<file path="src/rtl/fifo_wr_arb.sv">
// Round-robin write-side arbiter: NUM_REQ byte producers share one FIFO write port, grant held per frame.
// Optional stall counter port enabled by macro FIFO_WR_ARB_STALL_CNT_EN.
module fifo_wr_arb #(
  parameter int NUM_REQ    = 2,
  parameter int DATA_WIDTH = 8
) (
  input  logic                          wclk,
  input  logic                          wrst_n,
  input  logic [NUM_REQ-1:0]            req_valid,
  input  logic [NUM_REQ-1:0]            req_last,
  input  logic [NUM_REQ*DATA_WIDTH-1:0] req_data,
  output logic [NUM_REQ-1:0]            req_ready,
  input  logic                          wfull,
  output logic                          winc,
  output logic [DATA_WIDTH-1:0]         wr_data,
  output logic                          busy,
  output logic [NUM_REQ-1:0]            gnt
`ifdef FIFO_WR_ARB_STALL_CNT_EN
  ,
  output logic [15:0]                   stall_cnt
`endif
);

  localparam int IDX_W = (NUM_REQ > 1) ? $clog2(NUM_REQ) : 1;

  typedef enum logic {
    IDLE,
    BUSY
  } state_t;

  state_t             state, state_nxt;
  logic [IDX_W-1:0]   gnt_idx, gnt_idx_nxt;
  logic [IDX_W-1:0]   rr_ptr, rr_ptr_nxt;
  logic [IDX_W-1:0]   sel_idx, idx_inc;
  logic [NUM_REQ-1:0] gnt_nxt;
  logic               sel_found;
  logic               xfer;
  int unsigned        cand;

  // First valid requester at or above rr_ptr, wrapping
  always_comb begin
    sel_idx   = rr_ptr;
    sel_found = 1'b0;
    cand      = 0;
    for (int unsigned i = 0; i < NUM_REQ; i++) begin
      cand = (32'(rr_ptr) + i) % NUM_REQ;
      if (!sel_found && req_valid[cand]) begin
        sel_found = 1'b1;
        sel_idx   = IDX_W'(cand);
      end
    end
  end

  assign idx_inc = (gnt_idx == IDX_W'(NUM_REQ - 1)) ? '0 : gnt_idx + 1'b1;
  assign busy    = (state == BUSY);
  assign xfer    = (state == BUSY) && req_valid[gnt_idx] && !wfull;

  always_comb begin
    req_ready = '0;
    winc      = xfer;
    wr_data   = '0;
    if (xfer) begin
      req_ready[gnt_idx] = 1'b1;
      wr_data            = req_data[gnt_idx*DATA_WIDTH +: DATA_WIDTH];
    end
  end

  always_comb begin
    state_nxt   = state;
    gnt_idx_nxt = gnt_idx;
    rr_ptr_nxt  = rr_ptr;
    gnt_nxt     = gnt;
    case (state)
      IDLE: begin
        if (sel_found) begin
          state_nxt            = BUSY;
          gnt_idx_nxt          = sel_idx;
          gnt_nxt              = '0;
          gnt_nxt[sel_idx]     = 1'b1;
        end
      end
      BUSY: begin
        if (xfer && req_last[gnt_idx]) begin
          state_nxt  = IDLE;
          rr_ptr_nxt = idx_inc;
          gnt_nxt    = '0;
        end
      end
      default: begin
        state_nxt = IDLE;
        gnt_nxt   = '0;
      end
    endcase
  end

  always_ff @(posedge wclk or negedge wrst_n) begin
    if (!wrst_n) begin
      state   <= IDLE;
      gnt_idx <= '0;
      rr_ptr  <= '0;
      gnt     <= '0;
    end else begin
      state   <= state_nxt;
      gnt_idx <= gnt_idx_nxt;
      rr_ptr  <= rr_ptr_nxt;
      gnt     <= gnt_nxt;
    end
  end

`ifdef FIFO_WR_ARB_STALL_CNT_EN
  always_ff @(posedge wclk or negedge wrst_n) begin
    if (!wrst_n) begin
      stall_cnt <= '0;
    end else if ((state == BUSY) && req_valid[gnt_idx] && wfull && (stall_cnt != '1)) begin
      stall_cnt <= stall_cnt + 16'd1;
    end
  end
`endif

endmodule
</file>
<file path="config.mk">
export PLATFORM = asap7
export DESIGN_NAME = fifo_wr_arb
export DESIGN_NICKNAME = d
export VERILOG_FILES = /design/src/rtl/fifo_wr_arb.sv
export SDC_FILE = /design/constraint.sdc
export NUM_CORES = 1
export LEC_CHECK = 0
export ABC_CLOCK_PERIOD_IN_PS = 760
export BUFFER_PORTS_ARGS = -buffer_cell BUFx2_ASAP7_75t_R
export CAP_MARGIN = 20
export CORE_AREA = 1 1 5.1 5.3
export CORNER = WC
export DETAILED_ROUTE_END_ITERATION = 16
export DIE_AREA = 0 0 6.1 6.3
export PLACE_DENSITY = 0.78
export SYNTH_ARGS = -nofsm -noshare
export SYNTH_HDL_FRONTEND = slang
export SYNTH_SLANG_ARGS = --single-unit
</file>
<file path="constraint.sdc">
# times in ps, capacitances in fF
create_clock -name wclk -period 760 [get_ports wclk]
set_input_delay 152 -clock wclk [delete_from_list [all_inputs] [get_ports wclk]]
set_output_delay 152 -clock wclk [all_outputs]
set_load 5 [all_outputs]
</file>
==> impl_metrics.toml, run 1 <==
[status]
outcome = "finished clean"

[grt]
grt_max_degree = 11
overflow = 0
grtUsageTotal_pct = 5.57
grt_first_pass_wirelength_um = 263
grt_pass1_vias = 663

[routing]
route.m3.wl_um = 75
dr_wl_m4_um = 11
drt-vias-per-instance = 5.41
dr.pass1.iters = 2
m2Wirelength_um = 45
vias = 628
drt_iter0_markers = 13
wl_um = 162
drc = 0
drtAntennaViolNets = 0
wl_per_cell_um = 1.40

[timing]
post-route-period-util_pct = 74.3
drv_slew = 0
max_slew_margin_pct = 64.9
finalHoldViolations = 0
max_freq_mhz = 1770
tightest_slew_ps = 112
setup_viol = 0
skew_ps = 2.76
fin_crit_ps = 565
rsz0062_at_grt = "no"
tns_ps = 0

[power]
p_leak_uw = 0.0986
peakVddDrop_v = 0.00132
power.density_nw_per_um2 = 5040

[layout]
area_delta_synth_final_pct = 47.0
layout_common_cells = "BUFx2, INVx1, AO32x1"
utilization_pct = 56.7
design_area_um2 = 9.30
drive_above_1_share_pct = 57.0
instances_no_fill = 116
final_common_cell = "BUFx2"
antenna_cells = 0
layout.nets = 110

[yosys]
yosysSeqAreaShare_pct = 30.0
synth_top_cell_by_area = "DFFASRHQNx1"
synth_compound_area_share_pct = 31.8
synth_top_area_share_pct = 30.0
synth_comb_area_leader = "compound AO/OA/AOI/OAI gates"
synthCells = 52
synthTopCellsByArea = "DFFASRHQNx1, AO32x1, BUFx3"
yosysWarningCount = 1
synth_seq_cells = 5
avgSynthCellArea_um2 = 0.122
yosys.area_share.adder_pct = 0
synth.cell_area_um2 = 6.33
synthSimpleGateAreaFrac_pct = 16.4
yosysUniqueCellTypes = 19
synthXorXnorAreaFrac_pct = 0

[setup_path]
crit_required_ps = 608
arrival_ps = 413
crit_path_end_kind = "output port"
cp_top_family = "flip-flops"
crit_path_start_kind = "flop"
slowest_stage = "DFFASRHQNx1"
crit_fanout = 10
path_buf_inv = 1
path_cells = "NOR2x2, AND3x1, AO32x1, BUFx2"
max_stage_delay_ps = 132
critical_path_class = "reg2out"

[clock_network]
htreeDepth = 1
cts_resized = 0
clockBufferDepth = 2
clk_latency_ps = 52
cts_tree = "built"
clkSinkCount = 5
cts_hold_buffers = 0
clkTransAtPathRegs_ps = 19
cts_setup_buffers = 0
ctsRootBufferMaster = "BUFx2"
cts_made_buffers = 3

[job]
maxCapViolCount = 0

[die]
die_area_um2 = 38.4
coreArea_um2 = 16.4
rows = 15
fp.dieW_um = 6.10
die_y_um = 6.30
top_level_ports = 37
start_util_pct = 38.6

[placed_design]
dpl_cell_area_um2 = 9.01
io_buffer_count = 36
dp_hpwl_um = 137
placed_cells = 112
routabilityCongestion = 0.472

[min_path]
hp-class = "in2async"
==> state kept, by name (all words and copies together), names as in the netlist <==
register  flops
busy          1
gnt           2
gnt_idx       1
rr_ptr        1
==> cell type report <==
class | instances | area, µm²
timing repair buffer | 36 | 2.62
tap | 30 | 0.875
tie | 5 | 0.219
inverter | 8 | 0.350
multi-input combinational | 28 | 3.05
fill | 104 | 7.10
clock buffer | 4 | 0.292
sequential | 5 | 1.90
==> power by group <==
group	total, µW	internal, µW	switching [µW]
clock network	6.54	4.09	2.44
logic	26.8	11.3	15.4
registers	13.5	10.1	3.39
==> path summary, 6_finish.rpt <==
| kind | startpoint | endpoint | slack, ps | depth (start not counted) |
|---|---|---|---|---|
| worst max-delay path | busy | wr_data[3] | 195 | 4 |
| worst min-delay path | wrst_n | gnt[0] | 93 | 1 |
| worst max register to register | busy | rr_ptr | 419 | 3 |
| worst min register to register | gnt_idx | gnt_idx | 103 | 1 |
| max in group asynchronous | wrst_n | gnt[1] | 653 | 1 |
| min in group wclk | gnt_idx | gnt_idx | 103 | 1 |
==> cell usage after synthesis <==
master and number:
AO32x1 8, BUFx3 8, INVx1 8, DFFASRHQNx1 5, AO21x1 3, AND2x2 2
AND3x1 2, BUFx6f 2, NOR2x1 2, OA211x2 2, OA21x2 2, AO22x2 1
AOI21x1 1, NAND2x1 1, NOR2x2 1, NOR3x1 1, OAI21x1 1, OR4x2 1
TIEHIx1 1
==> routing by layer <==
| layer | up-vias | track usage [%] | share of wire, % |
|---|---|---|---|
| M2 | 305 | 8.46 | 28 |
| M6 | 0 | 0 | 0 |
| M5 | 0 | 5.88 | 19 |
| M1 | 241 | - | - |
| M3 | 48 | 10.3 | 46 |
| M7 | - | 0 | 0 |
| M4 | 34 | 2.98 | 6.8 |
==> logic make-up (layout without fill, tap and decap cells) <==
kind of cell,after synthesis,after routing
AO/OA/AOI/OAI,18,18
other,1,5
flip-flops,5,5
AND/OR/NAND/NOR,10,10
buffers and inverters,18,48
==> per-stage QoR <==
stage / setup WS, ps / hold slack (ps) / total power (µW)
after global routing: 184 / 91.6 / 48.6
after floorplan: 282 / 98.6 / 36.7
after detailed placement: 211 / 103 / 40.4
final: 195 / 92.9 / 46.9
after CTS: 198 / 93.4 / 46.9
after global placement: 220 / 104 / 40.0
Note: power is estimated with default switching activity, not from simulation.
==> inputs of run 2 (changes only) <==
ABC_AREA = 1   (was unset)
ABC_CLOCK_PERIOD_IN_PS = 486   (was 760)
CORE_AREA = unset   (was 1 1 5.1 5.3)
CORE_MARGIN = 1   (was unset)
CORE_UTILIZATION = 39   (was unset)
DIE_AREA = unset   (was 0 0 6.1 6.3)
clock period = 486 ps   (was 760 ps; I/O delays follow)
==> run 2 against run 1 <==
Against the previous run: routed wire length rose by 3.1%; total power rose by 100%; synthesized area rose by 18%; die area rose by 6.0%; global-route usage fell by 0.19 points; sequential cell count did not move; count of clock-buffer cells in the layout did not move; final cell count rose by 18%; register-to-register slack got worse by 270 ps; critical path depth rose by 3; largest cell class unchanged; highest routed layer unchanged.
==> impl_metrics.toml, run 2 <==
[power]
pwr-share-clk_pct = 10.4
seqPwrFrac_pct = 20.1
power.switching_uw = 46.3
combPwrFrac_pct = 69.5
p_int_uw = 49.5
peakVddDrop_v = 0.00265
p_leak_uw = 0.140
switching_share_pct = 48.2
p_total_uw = 95.9
power.density_nw_per_um2 = 8490

[clock_network]
cts_tree = "built"
clkTransAtPathRegs_ps = 18
cts_made_buffers = 3
clk_latency_ps = 51
ctsRootBufferMaster = "BUFx2"
clockBufferDepth = 2
cts_hold_buffers = 0
htreeDepth = 1
clkSinkCount = 5

[routing]
wl_um = 167
m2Wirelength_um = 50
drc = 0
wl_per_cell_um = 1.22
dr.pass1.iters = 2
dr_wl_m4_um = 12
route.m3.wl_um = 84
drt-vias-per-instance = 4.94
vias = 677
drtAntennaViolNets = 0
drt_iter0_markers = 6

[die]
rows = 15
start_util_pct = 42.8
die_area_um2 = 40.7
coreArea_um2 = 17.5
die_y_um = 6.38
fp.dieW_um = 6.38
top_level_ports = 37

[grt]
grt_first_pass_wirelength_um = 281
grtUsageTotal_pct = 5.38
grt_max_degree = 11
grt_pass1_vias = 696
overflow = 0

[placed_design]
dpl_cell_area_um2 = 10.9
dp_hpwl_um = 154
routabilityCongestion = 0.458
io_buffer_count = 36

[setup_path]
crit_required_ps = 389
path_cells = "BUFx3, INVx6, NAND2x2, NAND3x2, NOR2x2, AO21x2, BUFx2"
crit_path_end_kind = "output port"
critical_path_class = "reg2out"
arrival_ps = 368
rr_startpoint = "gnt_idx"
slowest_stage = "DFFASRHQNx1"
crit_start = "gnt_idx"
crit_fanout = 9
crit_path_start_kind = "flop"
max_stage_delay_ps = 84

[status]
outcome = "finished clean"

[timing]
drv_slew = 0
tightest_slew_ps = 67.1
post-route-period-util_pct = 95.7
setup_viol = 0
max_freq_mhz = 2150
rsz0062_at_grt = "no"
tns_ps = 0
finalHoldViolations = 0
skew_ps = 2.60
max_slew_margin_pct = 79.0
fin_crit_ps = 465

[layout]
antenna_cells = 0
top_register = "gnt"
layout_common_cells = "BUFx2, INVx1, AND2x2, AO21x2"
utilization_pct = 64.6
area_delta_synth_final_pct = 50.8
layout.nets = 131
fillerInstances = 122
regArea_um2 = 1.90
largest_reg_flops = 2
multi_input_area_um2 = 4.40
final_common_cell = "BUFx2"
design_area_um2 = 11.3
drive_above_1_share_pct = 67.3

[yosys]
synth_top_cell_by_area = "DFFASRHQNx1"
synthArstFlopShare_pct = 100
synth_seq_cells = 5
synthFlopType = "DFFASRHQNx1"
synth_common_cells = "AND2x2, AO21x2, INVx1, DFFASRHQNx1, NOR2x1"
yosysSeqAreaShare_pct = 25.3
synthCells = 62
yosysWarningCount = 1
avgSynthCellArea_um2 = 0.121
synth_top_area_share_pct = 25.3
synthTopCellsByArea = "DFFASRHQNx1, AO21x2, AND2x2"
synth.cell_area_um2 = 7.49
yosysUniqueCellTypes = 22

[min_path]
hp-class = "in2async"

[job]
maxCapViolCount = 0
## run 2: cell count changes in the layout (fill, tap and decap cells not counted), sizes merged, moves of 2 or more
cell,delta
OA21,-2
OAI21,+3
NOR2,+4
AO32,-8
NAND2,+3
NAND3,+2
INV,+5
BUF,+3
AND2,+7
AO21,+8
## run 2: path summary, 6_finish.rpt
check / end / slack, ps / depth (start not counted)
worst max-delay path: wr_data[4] / 21 / 7
worst min-delay path: gnt[0] / 38 / 1
worst max register to register: busy / 150 / 7
worst min register to register: gnt[1] / 84 / 1
max in group asynchronous: gnt_idx / 433 / 1
min in group wclk: gnt[1] / 84 / 1
## run 2: layout make-up
cell class	count	share of cell area, %
clock buffer	4	2.58
inverter	13	6.71
multi-input combinational	41	39.0
sequential	5	16.8
tap	30	7.74
tie	5	1.94
timing repair buffer	39	25.3
## run 2: cell families (layout without fill, tap and decap cells)
group	count (synthesis)	in the layout	share of synthesized area (%)
AO/OA/AOI/OAI	17	17	23.9
AND/OR/NAND/NOR	23	23	32.9
other	1	5	0.584
buffers and inverters	15	56	15.6
flip-flops	5	5	25.3
adder cells (fa/ha/maj)	1	1	1.75
## run 2: per-layer routing
metal / GRT usage, % / share of wire, % / vias up
M6: 0 / 0 / 0
M4: 0.918 / 7.2 / 29
M2: 9.54 / 30 / 321
M5: 5.32 / 12 / 0
M1: - / - / 275
M3: 10.8 / 50 / 52
M7: 0 / 0 / -
## run 2: critical path: cells and delay by family (launching register included)
family,cells,cell delay (ps)
compound gates,1,43
flops,1,84
buf+inv,3,101
simple gates,3,84
## run 2: timing repair
action | in CTS | in global routing
setup endpoints to repair | 0 | 8
setup buffers | 0 | 1
resized for setup | 0 | 1
## run 2: stage by stage
step / instances / worst slack (ps) / hold slack (ps)
after floorplan: 66 / 88.1 / 69.0
after global placement: 132 / 51.4 / 82.8
after detailed placement: 132 / 46.6 / 85.4
after CTS: 136 / 5.21 / 38.0
after global routing: 137 / 8.23 / 37.2
final: 137 / 20.9 / 38.4
## run 2: power groups by stage
stage               sequential (µW)  combinational [µW]  clock, µW
floorplan                      20.7                53.9          0
global placement               21.3                63.4          0
detailed placement             21.4                64.1          0
CTS                            21.2                64.2       10.1
global route                   19.6                69.9       10.4
finish                         19.3                66.7       9.97
==> inputs of run 3 (changes only) <==
CORE_UTILIZATION = 40   (was 39)
CTS_BUF_LIST = BUFx4_ASAP7_75t_R BUFx8_ASAP7_75t_R   (was unset)
PLACE_DENSITY = 0.8   (was 0.78)
==> run 3 against run 2 <==
Against the previous run: highest routed layer unchanged; count of clock-buffer cells in the layout stayed put; non-clock buffer count stayed put; total power is 7.8% higher; clock skew is 2.2 ps lower; combinational power is 2% higher; register-to-register slack hardly changed; sequential cell count stayed put; hold slack worse by 13 ps; worst setup slack worse by 9.1 ps; via count is 0.89% higher.
==> impl_metrics.toml, run 3 (synthesis results as in run 2) <==
[layout]
final_common_cell = "BUFx2"
layout.nets = 131
multi_input_area_um2 = 4.40
area_delta_synth_final_pct = 53.1
layout_common_cells = "BUFx2, INVx1, AND2x2, AO21x2"
top_register = "gnt"
antenna_cells = 0
drive_above_1_share_pct = 67.3
largest_reg_flops = 2
design_area_um2 = 11.5
utilization_pct = 66.4
fillerInstances = 101
regArea_um2 = 1.90

[timing]
post-route-period-util_pct = 97.6
drv_slew = 0
fin_crit_ps = 474
tightest_slew_ps = 73.7
rsz0062_at_grt = "yes"
max_freq_mhz = 2110
finalHoldViolations = 0
skew_ps = 0.352
max_slew_margin_pct = 77.0
layout_setup_ws_ps = 11.8
setup_viol = 0

[clock_network]
cts_tree = "built"
cts_hold_buffers = 0
ctsRootBufferMaster = "BUFx4"
cts_made_buffers = 3
clkTransAtPathRegs_ps = 18
htreeDepth = 1
clkSinkCount = 5
clockBufferDepth = 2
clk_latency_ps = 64

[die]
die_y_um = 6.33
fp.dieW_um = 6.33
top_level_ports = 37
start_util_pct = 43.4
rows = 15
coreArea_um2 = 17.3
die_area_um2 = 40.0

[job]
maxCapViolCount = 0

[routing]
wl_um = 180
drc = 0
drt_iter0_markers = 5
vias = 683
m2Wirelength_um = 56
wl_per_cell_um = 1.31
dr.pass1.iters = 2
dr_wl_m4_um = 11
route.m3.wl_um = 86
drt-vias-per-instance = 4.99
drtAntennaViolNets = 0

[setup_path]
critical_path_class = "reg2out"
rr_startpoint = "gnt_idx"
crit_fanout = 9
worstRegToRegCells = 7
crit_path_end_kind = "output port"
arrival_ps = 377
r2r_end = "gnt[0]"
crit_required_ps = 389
crit_path_start_kind = "flop"
rrSetupSlack_ps = 149

[power]
power.density_nw_per_um2 = 9010
combPwrFrac_pct = 65.9
p_int_uw = 55.4
pwr-share-clk_pct = 15.3
p_total_uw = 103
switching_share_pct = 46.3
peakVddDrop_v = 0.00251
power.switching_uw = 47.8
seqPwrFrac_pct = 18.8
p_leak_uw = 0.144

[grt]
grt_max_degree = 11
grtUsageTotal_pct = 5.77
grt_pass1_vias = 731
overflow = 0
grt_first_pass_wirelength_um = 291

[placed_design]
routabilityCongestion = 0.471
dp_hpwl_um = 155
pre_cts_ws_ps = 44.4
io_buffer_count = 36
dpl_cell_area_um2 = 10.8

[status]
outcome = "finished clean"

[min_path]
hp-class = "in2async"
run 3: worst max-delay path by stage:
| stage | startpoint | end | slack (ps) | cells past startpoint |
|---|---|---|---|---|
| floorplan | busy | wr_data[0] | 88 | 5 |
| global placement | busy | wr_data[7] | 50 | 5 |
| detailed placement | busy | wr_data[1] | 44 | 5 |
| CTS | gnt_idx | wr_data[4] | 11 | 7 |
| global route | gnt_idx | wr_data[0] | -0.1 | 7 |
| finish | gnt_idx | wr_data[1] | 12 | 7 |
run 3: timing repair:
item / in CTS / in global routing
hold endpoints to repair: 0 / 0
setup buffers: 2 / 0
setup endpoints to repair: 8 / 1
cloned: 0 / 0
resized for setup: 1 / 0
run 3: stage by stage:
| stage | setup TNS (ps) | hold WS [ps] | cells |
|---|---|---|---|
| after CTS | 0 | 25.5 | 137 |
| after detailed placement | 0 | 82.8 | 131 |
| after global placement | 0 | 82.1 | 131 |
| final | 0 | 25.0 | 137 |
| after floorplan | 0 | 69.0 | 66 |
| after global routing | -0.0973 | 24.5 | 137 |
run 3: cell type report:
class	instances	share of cell area [%]
clock buffer	4	3.56
inverter	13	6.61
multi-input combinational	41	38.4
sequential	5	16.5
tap	30	7.62
tie	5	1.91
timing repair buffer	39	25.4
run 3: layer usage:
metal | GRT usage [%] | share of wire [%] | vias to the layer above
M7 | 0 | 0 | -
M4 | 2.16 | 6.1 | 28
M5 | 5.90 | 14 | 0
M2 | 9.74 | 31 | 334
M1 | - | - | 275
M6 | 0 | 0 | 0
M3 | 10.9 | 48 | 46
run 3: critical path, stage by stage, from the launching register on:
cell and delay, ps:
DFFASRHQNx1 90, BUFx6f 39, INVx6 14, NAND2x2 18
NAND3x2 29, NOR2x2 36, AO21x2 43, BUFx2 41
run 3: power by group through the flow:
stage | combinational [µW] | sequential (µW) | clock, µW
final | 68.2 | 19.4 | 15.8
after floorplan | 53.9 | 20.7 | 0
after CTS | 68.6 | 19.3 | 15.8
after global placement | 61.3 | 22.1 | 0
after detailed placement | 61.9 | 22.3 | 0
after global routing | 70.7 | 19.6 | 16.2
